Note: the PDK is modified. The flow below ran on IHP SG13G2 with a modified .lib file, in which the cells' delays, pin capacitances and power were randomly rescaled. The results are therefore not those of the original IHP SG13G2. The other PDK files (.lef, .gds, wire RC) are unchanged.

[config.mk]
export PLATFORM = ihp-sg13g2
export DESIGN_NAME = vector_alu_sequencer
export DESIGN_NICKNAME = d
export VERILOG_FILES = /design/src/rtl/vector_alu_sequencer_pkg.sv /design/src/rtl/vector_alu_sequencer_alu.sv /design/src/rtl/vector_alu_sequencer.sv
export SDC_FILE = /design/constraint.sdc
export NUM_CORES = 2
export LEC_CHECK = 0
export ABC_AREA = 1
export BUFFER_PORTS_ARGS = -buffer_cell sg13g2_buf_2
export CORE_MARGIN = 22
export CORE_UTILIZATION = 43
export CTS_BUF_LIST = sg13g2_buf_4
export DETAILED_ROUTE_END_ITERATION = 7
export LIB_FILES = /design/modified/sg13g2_stdcell_typ_1p20V_25C.lib
export PLACE_DENSITY = 0.63
export RECOVER_POWER = 50
export SETUP_SLACK_MARGIN = 0.4
export SLEW_MARGIN = 20
export SYNTH_ARGS = -nofsm -noshare
export SYNTH_HDL_FRONTEND = slang
export SYNTH_HIERARCHICAL = 1
export SYNTH_SLANG_ARGS = --single-unit
[constraint.sdc]
create_clock -name clk -period 51.7 [get_ports clk]
set_clock_uncertainty 0.1 [all_clocks]
set_input_delay 2.585 -clock clk [delete_from_list [all_inputs] [get_ports clk]]
set_output_delay 2.585 -clock clk [all_outputs]
set_load 0.1 [all_outputs]
[src/rtl/vector_alu_sequencer_pkg.sv]
// Shared processor package: scalar ALU opcodes and the vector sequencer FSM states.
package vector_alu_sequencer_pkg;

    localparam logic [2:0] ALU_ADD = 3'b000;
    localparam logic [2:0] ALU_SUB = 3'b001;
    localparam logic [2:0] ALU_AND = 3'b010;
    localparam logic [2:0] ALU_OR  = 3'b011;
    localparam logic [2:0] ALU_XOR = 3'b100;

    typedef enum logic [1:0] {
        IDLE = 2'b00,
        RUN  = 2'b01,
        DONE = 2'b10
    } seqState_t;

endpackage

[src/rtl/vector_alu_sequencer_alu.sv]
// Scalar N-bit ALU shared by every lane of the vector sequencer; only the zero flag is exported.
module vector_alu_sequencer_alu
    import vector_alu_sequencer_pkg::*;
#(
    parameter int N = 32
) (
    input  logic [N-1:0] a,
    input  logic [N-1:0] b,
    input  logic [2:0]   aluControl,
    output logic [N-1:0] y,
    output logic         zero
);

    always_comb begin
        y = '0;
        case (aluControl)
            ALU_ADD: y = a + b;
            ALU_SUB: y = a - b;
            ALU_AND: y = a & b;
            ALU_OR:  y = a | b;
            ALU_XOR: y = a ^ b;
            default: y = '0;
        endcase
    end

    assign zero = (y == '0);

endmodule

[src/rtl/vector_alu_sequencer.sv]
// Vector ALU sequencer: runs one scalar lane ALU over L = V/N lanes, one lane per cycle,
// assembling the vector result in place. The FSM state is visible as the 'state' signal.
module vector_alu_sequencer
    import vector_alu_sequencer_pkg::*;
#(
    parameter int N = 32,
    parameter int V = 256
) (
    input  logic         clk,
    input  logic         rst,
    input  logic         StartE,
    input  logic         FlushE,
    input  logic [2:0]   ALUControlE,
    input  logic [V-1:0] SrcAVE,
    input  logic [V-1:0] SrcBVE,
    output logic         AcceptE,
    output logic         BusyE,
    output logic         StallVE,
    output logic         DoneE,
    output logic [V-1:0] ALUResultVE,
    output logic         VZeroE
);

    localparam int L  = V / N;
    localparam int CW = (L > 1) ? $clog2(L) : 1;
    localparam logic [CW-1:0] LAST_LANE = CW'(L - 1);

    seqState_t     state, stateNext;
    logic [CW-1:0] laneCnt;
    logic [V-1:0]  srcAReg, srcBReg, resultReg;
    logic [2:0]    opReg;
    logic          zeroAcc;
    logic [N-1:0]  laneA, laneB, laneY;
    logic          laneZero;
    logic          acceptInt, laneWrite, lastLane;

    // Handshake: StartE is a request held by the requester; the transfer happens in the
    // cycle AcceptE=1 (IDLE, no flush), and operands/opcode are captured at that edge only.
    assign acceptInt = (state == IDLE) && StartE && !FlushE && !rst;
    assign laneWrite = (state == RUN) && !FlushE;
    assign lastLane  = (laneCnt == LAST_LANE);

    always_comb begin
        stateNext = state;
        case (state)
            IDLE:    if (acceptInt) stateNext = RUN;
            RUN:     if (FlushE) stateNext = IDLE;
                     else if (lastLane) stateNext = DONE;
            DONE:    stateNext = IDLE;
            default: stateNext = IDLE;
        endcase
    end

    always_comb begin
        laneA = '0;
        laneB = '0;
        for (int i = 0; i < L; i++) begin
            if (laneCnt == CW'(i)) begin
                laneA = srcAReg[i*N +: N];
                laneB = srcBReg[i*N +: N];
            end
        end
    end

    vector_alu_sequencer_alu #(.N(N)) laneAlu (
        .a          (laneA),
        .b          (laneB),
        .aluControl (opReg),
        .y          (laneY),
        .zero       (laneZero)
    );

    always_ff @(posedge clk or posedge rst) begin
        if (rst) begin
            state     <= IDLE;
            laneCnt   <= '0;
            srcAReg   <= '0;
            srcBReg   <= '0;
            opReg     <= '0;
            resultReg <= '0;
            zeroAcc   <= 1'b0;
            VZeroE    <= 1'b0;
        end else begin
            state <= stateNext;
            if (acceptInt) begin
                srcAReg <= SrcAVE;
                srcBReg <= SrcBVE;
                opReg   <= ALUControlE;
                laneCnt <= '0;
                zeroAcc <= 1'b1;
                VZeroE  <= 1'b0;
            end else if (laneWrite) begin
                for (int i = 0; i < L; i++) begin
                    if (laneCnt == CW'(i)) resultReg[i*N +: N] <= laneY;
                end
                zeroAcc <= zeroAcc & laneZero;
                // The counter parks on the last lane instead of wrapping.
                if (lastLane) VZeroE <= zeroAcc & laneZero;
                else          laneCnt <= laneCnt + 1'b1;
            end
        end
    end

    assign AcceptE     = acceptInt;
    assign BusyE       = (state == RUN) || (state == DONE);
    assign StallVE     = acceptInt || (state == RUN);
    assign DoneE       = (state == DONE);
    assign ALUResultVE = resultReg;

endmodule
[ihp-sg13g2_excerpts/config.mk]
# Some lines of ihp-sg13g2/config.mk
# A value set with ?= is a default, which the design's own settings replace.
export DONT_USE_CELLS += \
sg13g2_lgcp_1 \
sg13g2_sighold \
sg13g2_slgcp_1 \
sg13g2_dfrbp_2
export MIN_ROUTING_LAYER    ?= Metal2
export MAX_ROUTING_LAYER    ?= Metal5
[ihp-sg13g2_excerpts/tech.lef]
# Some lines of ihp-sg13g2/lef/sg13g2_tech.lef
LAYER Metal2
  TYPE ROUTING ;
  DIRECTION VERTICAL ;
  PITCH 0.48 ;
  WIDTH 0.20 ;
END Metal2
LAYER Metal3
  TYPE ROUTING ;
  DIRECTION HORIZONTAL ;
  PITCH 0.42 ;
  WIDTH 0.20 ;
END Metal3
LAYER Metal4
  TYPE ROUTING ;
  DIRECTION VERTICAL ;
  PITCH 0.48 ;
  WIDTH 0.20 ;
END Metal4
LAYER Metal5
  TYPE ROUTING ;
  DIRECTION HORIZONTAL ;
  PITCH 0.42 ;
  WIDTH 0.20 ;
END Metal5
# Some lines of ihp-sg13g2/lef/sg13g2_stdcell.lef
SITE CoreSite
  CLASS CORE ;
  SIZE 0.48 BY 3.78 ;
END CoreSite
[ihp-sg13g2_excerpts/setRC.tcl]
# Some lines of ihp-sg13g2/setRC.tcl
# Resistance in kohm and capacitance in pF, per um of wire. Final timing uses extracted values instead.
set_layer_rc -layer Metal2 -resistance 2.53519E-03 -capacitance 1.69121E-04
set_layer_rc -layer Metal3 -resistance 1.54329E-03 -capacitance 1.82832E-04
set_layer_rc -layer Metal4 -resistance 6.31424E-04 -capacitance 1.66454E-04
set_layer_rc -layer Metal5 -resistance 6.84051E-04 -capacitance 8.57431E-05
set_wire_rc -signal -resistance 2.07259E-03 -capacitance 1.73072E-04
set_wire_rc -clock -resistance 2.48603E-03 -capacitance 1.44812E-04
[ihp-sg13g2_excerpts/modified/cells.lib]
/* modified .lib (not the original values) */
/* An excerpt, not the whole library; the values are the modified ones that the flow read. It holds,
   for a selection of cell families, the type with the most total area after synthesis. It also
   covers part of the worst setup path after layout. Some of that path's arcs have their delay
   table, with only the index points near the path's slews and loads. The other tables are samples,
   cut to their first index points. Everything else is left out. */
/* /design/modified/sg13g2_stdcell_typ_1p20V_25C.lib (modified) */
library (sg13g2_stdcell_typ_1p20V_25C) {
  delay_model : table_lookup;
  capacitive_load_unit (1,pf);
  leakage_power_unit : "1pW";
  time_unit : "1ns";
  voltage_unit : "1V";
  nom_voltage : 1.2;
  power_lut_template (POWER_7x7ds1) {
    variable_1 : input_transition_time;
    variable_2 : total_output_net_capacitance;
  }
  lu_table_template (TIMING_DELAY_7x7ds1) {
    variable_1 : input_net_transition;
    variable_2 : total_output_net_capacitance;
  }
  power_lut_template (passive_POWER_7x1ds1) {
    variable_1 : input_transition_time;
  }
  cell (sg13g2_a21oi_1) {
    area : 9.072;
    cell_leakage_power : 156.833;
    pin (Y) {
      direction : "output";
      function : "!((A1*A2)+B1)";
      max_capacitance : 0.3;
      timing () {
        related_pin : "A1";
        timing_sense : negative_unate;
        timing_type : combinational;
        cell_rise (TIMING_DELAY_7x7ds1) {
          index_1 ("0.0186, 0.0966, 0.174");
          index_2 ("0.001, 0.0234");
          values ( \
            "0.0619215, 0.235888", \
            "0.0958951, 0.278734", \
            "0.114492, 0.314757" \
          );
        }
      }
    }
    pin (A1) {
      direction : "input";
      capacitance : 0.00334545;
      rise_capacitance : 0.00331437;
      fall_capacitance : 0.00337653;
    }
    pin (A2) {
      direction : "input";
      capacitance : 0.00338493;
      rise_capacitance : 0.00343636;
      fall_capacitance : 0.00333351;
    }
    pin (B1) {
      direction : "input";
      capacitance : 0.0031949;
      rise_capacitance : 0.00327317;
      fall_capacitance : 0.00311665;
    }
  }
  cell (sg13g2_and2_1) {
    area : 9.072;
    cell_leakage_power : 154.123;
    pin (X) {
      direction : "output";
      function : "(A*B)";
      max_capacitance : 0.3;
      timing () {
        related_pin : "A";
        timing_sense : positive_unate;
        timing_type : combinational;
        cell_rise (TIMING_DELAY_7x7ds1) {
          index_1 ("0.0186, 0.0966, 0.174");
          index_2 ("0.001, 0.0234, 0.039");
          values ( \
            "0.0914905, 0.186413, 0.246723", \
            "0.135912, 0.232178, 0.292383", \
            "0.165063, 0.262469, 0.322986" \
          );
        }
      }
    }
    pin (A) {
      direction : "input";
      capacitance : 0.00251713;
      rise_capacitance : 0.00251893;
      fall_capacitance : 0.00251533;
    }
    pin (B) {
      direction : "input";
      capacitance : 0.00251076;
      rise_capacitance : 0.0025636;
      fall_capacitance : 0.00245791;
    }
  }
  cell (sg13g2_buf_1) {
    area : 7.2576;
    pin (X) {
      direction : "output";
      function : "A";
      max_capacitance : 0.3;
      timing () {
        related_pin : "A";
        timing_sense : positive_unate;
        timing_type : combinational;
        cell_fall (TIMING_DELAY_7x7ds1) {
          index_1 ("0.0186, 0.0966, 0.174");
          index_2 ("0.001, 0.0234, 0.039, 0.0648");
          values ( \
            "0.0442666, 0.0906284, 0.11993, 0.168141", \
            "0.0718043, 0.119394, 0.148751, 0.197001", \
            "0.0885536, 0.13731, 0.166758, 0.215137" \
          );
        }
      }
    }
    pin (A) {
      direction : "input";
      capacitance : 0.00221812;
      rise_capacitance : 0.00224688;
      fall_capacitance : 0.00218937;
    }
  }
  cell (sg13g2_buf_2) {
    area : 9.072;
    pin (X) {
      direction : "output";
      function : "A";
      max_capacitance : 0.6;
      timing () {
        related_pin : "A";
        timing_sense : positive_unate;
        timing_type : combinational;
        cell_rise (TIMING_DELAY_7x7ds1) {
          index_1 ("0.174, 0.3294, 0.6408");
          index_2 ("0.078, 0.1296");
          values ( \
            "0.196739, 0.257211", \
            "0.229142, 0.289262", \
            "0.277509, 0.337027" \
          );
        }
      }
    }
    pin (A) {
      direction : "input";
      capacitance : 0.00256687;
      rise_capacitance : 0.00260974;
      fall_capacitance : 0.00252401;
    }
  }
  cell (sg13g2_buf_4) {
    area : 14.5152;
    cell_leakage_power : 263.136;
    pin (X) {
      direction : "output";
      function : "A";
      max_capacitance : 1.2;
    }
    pin (A) {
      direction : "input";
      capacitance : 0.00362811;
      rise_capacitance : 0.00378202;
      fall_capacitance : 0.00347421;
    }
  }
  cell (sg13g2_dfrbpq_1) {
    area : 48.9888;
    cell_leakage_power : 454.359;
    pin (Q) {
      direction : "output";
      function : "IQ";
      max_capacitance : 0.3;
      timing () {
        related_pin : "CLK";
        timing_sense : non_unate;
        timing_type : rising_edge;
        cell_rise (TIMING_DELAY_7x7ds1) {
          index_1 ("0.0186, 0.0966");
          index_2 ("0.001, 0.0234");
          values ( \
            "0.134428, 0.190538", \
            "0.166739, 0.223344" \
          );
        }
      }
    }
    pin (CLK) {
      direction : "input";
      capacitance : 0.00227114;
      rise_capacitance : 0.00243487;
      fall_capacitance : 0.00208012;
      internal_power () {
        rise_power (passive_POWER_7x1ds1) {
          index_1 ("0.0186, 0.0966");
          values ( \
            "0.0157969, 0.0152445" \
          );
        }
      }
    }
    pin (D) {
      direction : "input";
      capacitance : 0.00116409;
      rise_capacitance : 0.00115581;
      fall_capacitance : 0.00117237;
    }
    pin (RESET_B) {
      direction : "input";
      capacitance : 0.00417106;
      rise_capacitance : 0.0041792;
      fall_capacitance : 0.00416427;
    }
    ff (IQ,IQN) {
      clear : "RESET_B'";
      clocked_on : "CLK";
      next_state : "D";
    }
  }
  cell (sg13g2_inv_1) {
    area : 5.4432;
    cell_leakage_power : 45.3623;
    pin (Y) {
      direction : "output";
      function : "!(A)";
      max_capacitance : 0.3;
      timing () {
        related_pin : "A";
        timing_sense : negative_unate;
        timing_type : combinational;
        cell_rise (TIMING_DELAY_7x7ds1) {
          index_1 ("0.3294, 0.6408, 1.263");
          index_2 ("0.001, 0.0234, 0.039");
          values ( \
            "0.092175, 0.31963, 0.414621", \
            "0.113281, 0.433033, 0.561103", \
            "0.135745, 0.579284, 0.763239" \
          );
        }
      }
    }
    pin (A) {
      direction : "input";
      capacitance : 0.0025807;
      rise_capacitance : 0.00262728;
      fall_capacitance : 0.00253414;
    }
  }
  cell (sg13g2_nand2_1) {
    area : 7.2576;
    cell_leakage_power : 94.2449;
    pin (Y) {
      direction : "output";
      function : "!(A*B)";
      max_capacitance : 0.3;
      internal_power () {
        related_pin : "B";
        rise_power (POWER_7x7ds1) {
          index_1 ("0.0186, 0.0966, 0.174");
          index_2 ("0.001, 0.0234");
          values ( \
            "0.00157288, 0.00169185", \
            "0.00144987, 0.00158208", \
            "0.00154368, 0.00153236" \
          );
        }
      }
    }
    pin (A) {
      direction : "input";
      capacitance : 0.00236646;
      rise_capacitance : 0.00240066;
      fall_capacitance : 0.00233226;
    }
    pin (B) {
      direction : "input";
      capacitance : 0.00244206;
      rise_capacitance : 0.00253874;
      fall_capacitance : 0.00234536;
    }
  }
  cell (sg13g2_nand3_1) {
    area : 9.072;
    pin (Y) {
      direction : "output";
      function : "!(A*B*C)";
      max_capacitance : 0.3;
      timing () {
        related_pin : "B";
        timing_sense : negative_unate;
        timing_type : combinational;
        cell_fall (TIMING_DELAY_7x7ds1) {
          index_1 ("0.0186, 0.0966");
          index_2 ("0.0234, 0.039, 0.0648");
          values ( \
            "0.241463, 0.360504, 0.557324", \
            "0.285523, 0.405165, 0.602216" \
          );
        }
      }
    }
    pin (A) {
      direction : "input";
      capacitance : 0.00236141;
      rise_capacitance : 0.00239091;
      fall_capacitance : 0.00233192;
    }
    pin (B) {
      direction : "input";
      capacitance : 0.00246778;
      rise_capacitance : 0.00255423;
      fall_capacitance : 0.00238134;
    }
    pin (C) {
      direction : "input";
      capacitance : 0.00244292;
      rise_capacitance : 0.00254221;
      fall_capacitance : 0.00234363;
    }
  }
  cell (sg13g2_nor2_1) {
    area : 7.2576;
    cell_leakage_power : 65.5096;
    pin (Y) {
      direction : "output";
      function : "!(A+B)";
      max_capacitance : 0.3;
      timing () {
        related_pin : "A";
        timing_sense : negative_unate;
        timing_type : combinational;
        cell_rise (TIMING_DELAY_7x7ds1) {
          index_1 ("0.0186, 0.0966");
          index_2 ("0.001, 0.0234");
          values ( \
            "0.0486596, 0.200584", \
            "0.0761083, 0.236686" \
          );
        }
      }
    }
    pin (A) {
      direction : "input";
      capacitance : 0.00261498;
      rise_capacitance : 0.00259047;
      fall_capacitance : 0.00263949;
    }
    pin (B) {
      direction : "input";
      capacitance : 0.00251039;
      rise_capacitance : 0.00257378;
      fall_capacitance : 0.00244699;
    }
  }
  cell (sg13g2_o21ai_1) {
    area : 9.072;
    cell_leakage_power : 111.443;
    pin (Y) {
      direction : "output";
      function : "!((A1+A2)*B1)";
      max_capacitance : 0.3;
      timing () {
        related_pin : "A1";
        timing_sense : negative_unate;
        timing_type : combinational;
        cell_rise (TIMING_DELAY_7x7ds1) {
          index_1 ("0.0186, 0.0966");
          index_2 ("0.001, 0.0234");
          values ( \
            "0.0681783, 0.2281", \
            "0.0972553, 0.261153" \
          );
        }
      }
      internal_power () {
        related_pin : "B1";
        rise_power (POWER_7x7ds1) {
          index_1 ("0.0186, 0.0966");
          index_2 ("0.001, 0.0234, 0.039");
          values ( \
            "0.00144996, 0.00188966, 0.00188313", \
            "0.00131865, 0.00168758, 0.00172094" \
          );
        }
      }
    }
    pin (A1) {
      direction : "input";
      capacitance : 0.00323669;
      rise_capacitance : 0.00332561;
      fall_capacitance : 0.00314776;
    }
    pin (A2) {
      direction : "input";
      capacitance : 0.00320698;
      rise_capacitance : 0.00338644;
      fall_capacitance : 0.00302751;
    }
    pin (B1) {
      direction : "input";
      capacitance : 0.00308124;
      rise_capacitance : 0.00316764;
      fall_capacitance : 0.00299485;
    }
  }
  cell (sg13g2_or4_1) {
    area : 14.5152;
    cell_leakage_power : 124.109;
    pin (X) {
      direction : "output";
      function : "(A+B+C+D)";
      max_capacitance : 0.3;
      timing () {
        related_pin : "A";
        timing_sense : positive_unate;
        timing_type : combinational;
        cell_rise (TIMING_DELAY_7x7ds1) {
          index_1 ("0.0186, 0.0966, 0.174");
          index_2 ("0.001, 0.0234");
          values ( \
            "0.0817355, 0.166001", \
            "0.133862, 0.217943", \
            "0.169883, 0.255458" \
          );
        }
      }
    }
    pin (A) {
      direction : "input";
      capacitance : 0.00289839;
      rise_capacitance : 0.00291314;
      fall_capacitance : 0.00288364;
    }
    pin (B) {
      direction : "input";
      capacitance : 0.00279681;
      rise_capacitance : 0.00283612;
      fall_capacitance : 0.00275751;
    }
    pin (C) {
      direction : "input";
      capacitance : 0.00276012;
      rise_capacitance : 0.00281721;
      fall_capacitance : 0.00270303;
    }
    pin (D) {
      direction : "input";
      capacitance : 0.00266816;
      rise_capacitance : 0.00278496;
      fall_capacitance : 0.00255137;
    }
  }
  cell (sg13g2_xnor2_1) {
    area : 14.5152;
    cell_leakage_power : 130.494;
    pin (Y) {
      direction : "output";
      function : "!(A^B)";
      max_capacitance : 0.3;
      timing () {
        related_pin : "A";
        timing_sense : non_unate;
        timing_type : combinational;
        cell_rise (TIMING_DELAY_7x7ds1) {
          index_1 ("0.0186, 0.0966, 0.174");
          index_2 ("0.001, 0.0234");
          values ( \
            "0.0500444, 0.171502", \
            "0.0753828, 0.201096", \
            "0.0911234, 0.226658" \
          );
        }
      }
    }
    pin (A) {
      direction : "input";
      capacitance : 0.00455365;
      rise_capacitance : 0.00458053;
      fall_capacitance : 0.00452677;
    }
    pin (B) {
      direction : "input";
      capacitance : 0.00412153;
      rise_capacitance : 0.00413878;
      fall_capacitance : 0.00410428;
    }
  }
}
(results with the modified .lib)
## The excerpt's cells in the synthesized netlist

Cells by type:

| library cell | count | area (µm²) |
|---|---|---|
| dfrbpq_1 | 778 | 38,113.3 |
| nand2_1 | 1,457 | 10,574.3 |
| o21ai_1 | 802 | 7,275.7 |
| inv_1 | 665 | 3,619.7 |
| nor2_1 | 328 | 2,380.5 |
| buf_4 | 122 | 1,770.9 |
| nand3_1 | 150 | 1,360.8 |
| buf_2 | 94 | 852.8 |
| xnor2_1 | 51 | 740.3 |
| a21oi_1 | 42 | 381.0 |
| buf_1 | 32 | 232.2 |
| or4_1 | 3 | 43.5 |
| and2_1 | 2 | 18.1 |
| other types (20) | 254 | 3,166.7 |
| total | 4,780 | 70,530.0 |

## Cell delays on the worst setup path of the routed design

Loads are pin plus wire capacitance. Wire resistance can move a delay away from a plain table lookup.

- Path kind: input to output
- Arrival at the input port: 2.5850 ns

Arc by arc:

| library cell | arc | edge in and out | wire delay to the input (ns) | input transition (ns) | fanout | output load (pF) | arc delay (ns) | output arrival (ns) |
|---|---|---|---|---|---|---|---|---|
| buf_1 | A -> X | fall -> fall | 0.0000 | 0.0001 | 3 | 0.0269 | 0.0900 | 2.6751 |
| nor2_1 | A -> Y | fall -> rise | 0.0002 | 0.0750 | 1 | 0.0037 | 0.0873 | 2.7625 |
| nand3_1 | B -> Y | rise -> fall | 0.0000 | 0.0615 | 8 | 0.0512 | 0.4781 | 3.2406 |
| inv_1 | A -> Y | fall -> rise | 0.0005 | 0.5635 | 3 | 0.0295 | 0.4514 | 3.6925 |
| buf_2 | A -> X | rise -> rise | 0.0001 | 0.3560 | 1 | 0.1046 | 0.2632 | 3.9558 |

- Arrival time: 3.9573 ns
- Data required time: 49.0150 ns
- Path slack: 45.0577 ns

(results with the modified .lib)
==> flow_metrics.py <==
metrics = {
    "route": {
        "wl_um": 201000,
        "first_iter_violations": 2095,
        "dr_total_vias": 35100,
        "post_drt_via_cell_ratio": 5.82,
        "route.antenna.remaining_nets": 0,
        "wl_per_cell_um": 33.3,
        "dr.pass1.iters": 7,
        "drc_errors": 0,
    },
    "timing": {
        "drv_slew": 0,
        "setup_slack_ns": 45.06,
        "max_slew_margin": 0.621,
        "final_hold_viol_count": 0,
        "worstMarginPinSlew_ns": 0.951,
        "drv_fanout": 1,
        "finalCritPeriodShare": 0.128,
        "setup_viol": 0,
        "fin_crit_ns": 6.64,
        "fmax_mhz": 151,
        "rsz_0062_raised_after_global_routing": "false",
        "setup-tns-final_ns": 0,
    },
    "pwr": {
        "power.density_nw_per_um2": 34.0,
        "vdd_ir_drop_max_mv": 2.17,
        "power_mw": 2.73,
        "power_leakage_nw": 4470,
    },
    "critical_path": {
        "critical_path_maximum_fanout": 8,
        "launching_point_of_the_worst_reg2reg_path": "laneCnt[2]$_DFFE_PP0P_",
        "cp.arrival_ns": 3.96,
        "r2r_slack_ns": 45.80,
        "crit-reg2reg-capture": "ALUResultVE[94]$_DFFE_PP0P_",
        "critical_path_required_ns": 49.02,
        "worst_setup_end_kind": "primary output",
        "critPathLaunchType": "input pin",
        "worstRegToRegCells": 42,
        "critPathKind": "input pin to primary output",
    },
    "logic_synthesis": {
        "synth_seq_area_share": 0.540,
        "yosys_warnings": 4,
        "synth_cell_types": 33,
        "synth_nets": 5299,
        "yosys_register_bits": 778,
        "postSynthCellCount": 4780,
        "synthesis.area_um2": 70500,
        "syn_avg_cell_area_um2": 14.8,
    },
    "outcome": {
        "violations_in_the_final_reports": "fanout limit",
        "outcome": "finished, violations left",
    },
    "floorplanning": {
        "floorplan.initialDensity": 0.435,
        "io-pin-count": 780,
        "fp.dieH_um": 449,
        "fp.coreArea_um2": 162000,
        "rows": 106,
        "floorplan.die.width_um": 449,
        "die_area_um2": 202000,
        "floorplan.tapcells": 0,
    },
    "global_route": {
        "grt_max_degree": 17,
        "antenna_found_initial": 7,
        "grt_use_total": 0.125,
        "grt_overflow": 0,
        "global_route_wire_length_before_repair_um": 282000,
        "first_global_vias": 35000,
    },
    "place": {
        "preCtsSetupSlack_ns": 45.12,
        "portBuffers": 779,
        "gp_routability_congestion": 0.610,
        "placed_cells_incl_taps": 5777,
        "hpwlAfterDp_um": 166000,
    },
    "worst_hold_path": {
        "hold_crit_depth": 2,
        "worstHoldEndpoint": "ALUResultVE[231]$_DFFE_PP0P_",
        "hold_path_class": "flip-flop to flip-flop",
        "worst_hold_startpoint": "ALUResultVE[231]$_DFFE_PP0P_",
    },
    "finish": {
        "final-instance-count-excl-fill": 6040,
        "final_net_count": 6478,
        "syn_to_final_growth_pct": 13.8,
        "sequential_cell_area_um2": 38100,
        "area_of_the_multi_input_gates_um2": 25100,
        "final_layout_fill_cell_count": 9915,
        "layout-drive-gt1-share": 0.135,
        "n_diodes": 0,
        "utilization": 0.495,
    },
    "clock_tree": {
        "post_cts_repair_resize_count": 0,
        "clkLatencyLatePin_ns": 0.51,
        "tritoncts_clock_tree": "built",
        "ctsHoldBuffers": 0,
        "clkTransAtPathRegs_ns": 0.04,
        "cts_setup_buffers": 0,
        "level_count_of_the_clock_h_tree": 5,
        "clock_sinks": 778,
        "cts-buffers-inserted": 180,
        "cts_root_buf": "sg13g2_buf_4",
        "cts_buffer_depth": 4,
    },
    "flow_run": {
        "max-cap-violations": 0,
    },
}
## flip-flops by register name, summed over array words and instances (netlist names)
register	count
ALUResultVE	256
srcAReg	256
srcBReg	256
zeroAcc	1
VZeroE	1
laneCnt	3
opReg	3
state	2
## report_power, final
part	switching (mW)	internal [mW]
logic	0.653	0.214
registers	0.0570	1.45
clock network	0.147	0.200
total	0.857	1.87
## stage by stage
step | hold slack, ns | cell area (µm²)
6_report | 0.162 | 80200
5_1_grt | 0.178 | 80200
4_1_cts | 0.167 | 80700
3_5_place_dp | 0.157 | 77600
3_3_place_gp | 0.154 | 77600
2_1_floorplan | 0.145 | 70500
## how the worst max path moves through the flow
stage	start	end	slack [ns]
6_report	FlushE	AcceptE	45.06
5_1_grt	FlushE	AcceptE	44.94
4_1_cts	FlushE	AcceptE	45.11
3_5_place_dp	FlushE	AcceptE	45.12
3_3_place_gp	FlushE	AcceptE	45.16
2_1_floorplan	rst	ALUResultVE[0]$_DFFE_PP0P_	33.16
## worst max-delay path: stages
cell,delay [ns]
sg13g2_buf_1,0.09
sg13g2_nor2_1,0.09
sg13g2_nand3_1,0.48
sg13g2_inv_1,0.45
sg13g2_buf_2,0.26
## placed cells by master (no fill, tap or decap), types with 12 or more instances in the layout
| master | Yosys | layout |
|---|---|---|
| sg13g2_nand2_1 | 1457 | 1460 |
| sg13g2_o21ai_1 | 802 | 802 |
| sg13g2_dfrbpq_1 | 778 | 778 |
| sg13g2_buf_1 | 32 | 747 |
| sg13g2_inv_1 | 665 | 719 |
| sg13g2_buf_2 | 94 | 520 |
| sg13g2_nor2_1 | 328 | 329 |
| sg13g2_buf_4 | 122 | 183 |
| sg13g2_nand3_1 | 150 | 150 |
| sg13g2_nor2b_1 | 56 | 56 |
| sg13g2_xnor2_1 | 51 | 51 |
| sg13g2_a21oi_1 | 42 | 42 |
| sg13g2_nand2_2 | 39 | 36 |
| sg13g2_a22oi_1 | 32 | 32 |
| sg13g2_inv_2 | 6 | 31 |
| sg13g2_nor3_1 | 23 | 23 |
| sg13g2_nor2_2 | 15 | 14 |
| sg13g2_nand2b_1 | 12 | 12 |
## Yosys cell counts, drive strengths merged
cell type	number	area [µm²]
dfrbpq	778	38100
nand2b	13	123
xor2	11	160
nand3b	1	12.7
and2	2	18.1
inv	676	3720
a21oi	44	410
or4	3	43.5
o21ai	802	7280
nor2b	67	648
nand2	1496	11000
a22oi	32	347
nand3	150	1360
a21o	2	25.4
or2	3	27.2
xnor2	51	740
buf	270	3550
nor2	343	2540
nor3	33	372
nor4	3	43.5
## cell families after synthesis
kind of cell              count (synthesis)  synth area share
xor gates and xnor gates                 62            0.0128
and+or+nand+nor                        2114             0.230
buffers and inverters                   946             0.103
AOI/OAI and AO/OA                       880             0.114
DFF                                     778             0.540
## cell type report
cell class	count	share of cell area
clock buffer	183	0.0331
clock inverter	80	0.00613
inverter	676	0.0463
multi-input combinational	3056	0.313
sequential	778	0.475
timing repair buffer	1267	0.126
## routing by layer
layer | up-vias | wire length, µm | track usage
Metal5 | - | 150 | 0
Metal2 | 16500 | 99900 | 0.294
Metal3 | 767 | 93900 | 0.212
Metal1 | 17900 | - | -
Metal4 | 23 | 7170 | 0.00333
No activity file was read; power rests on OpenSTA's default activity.
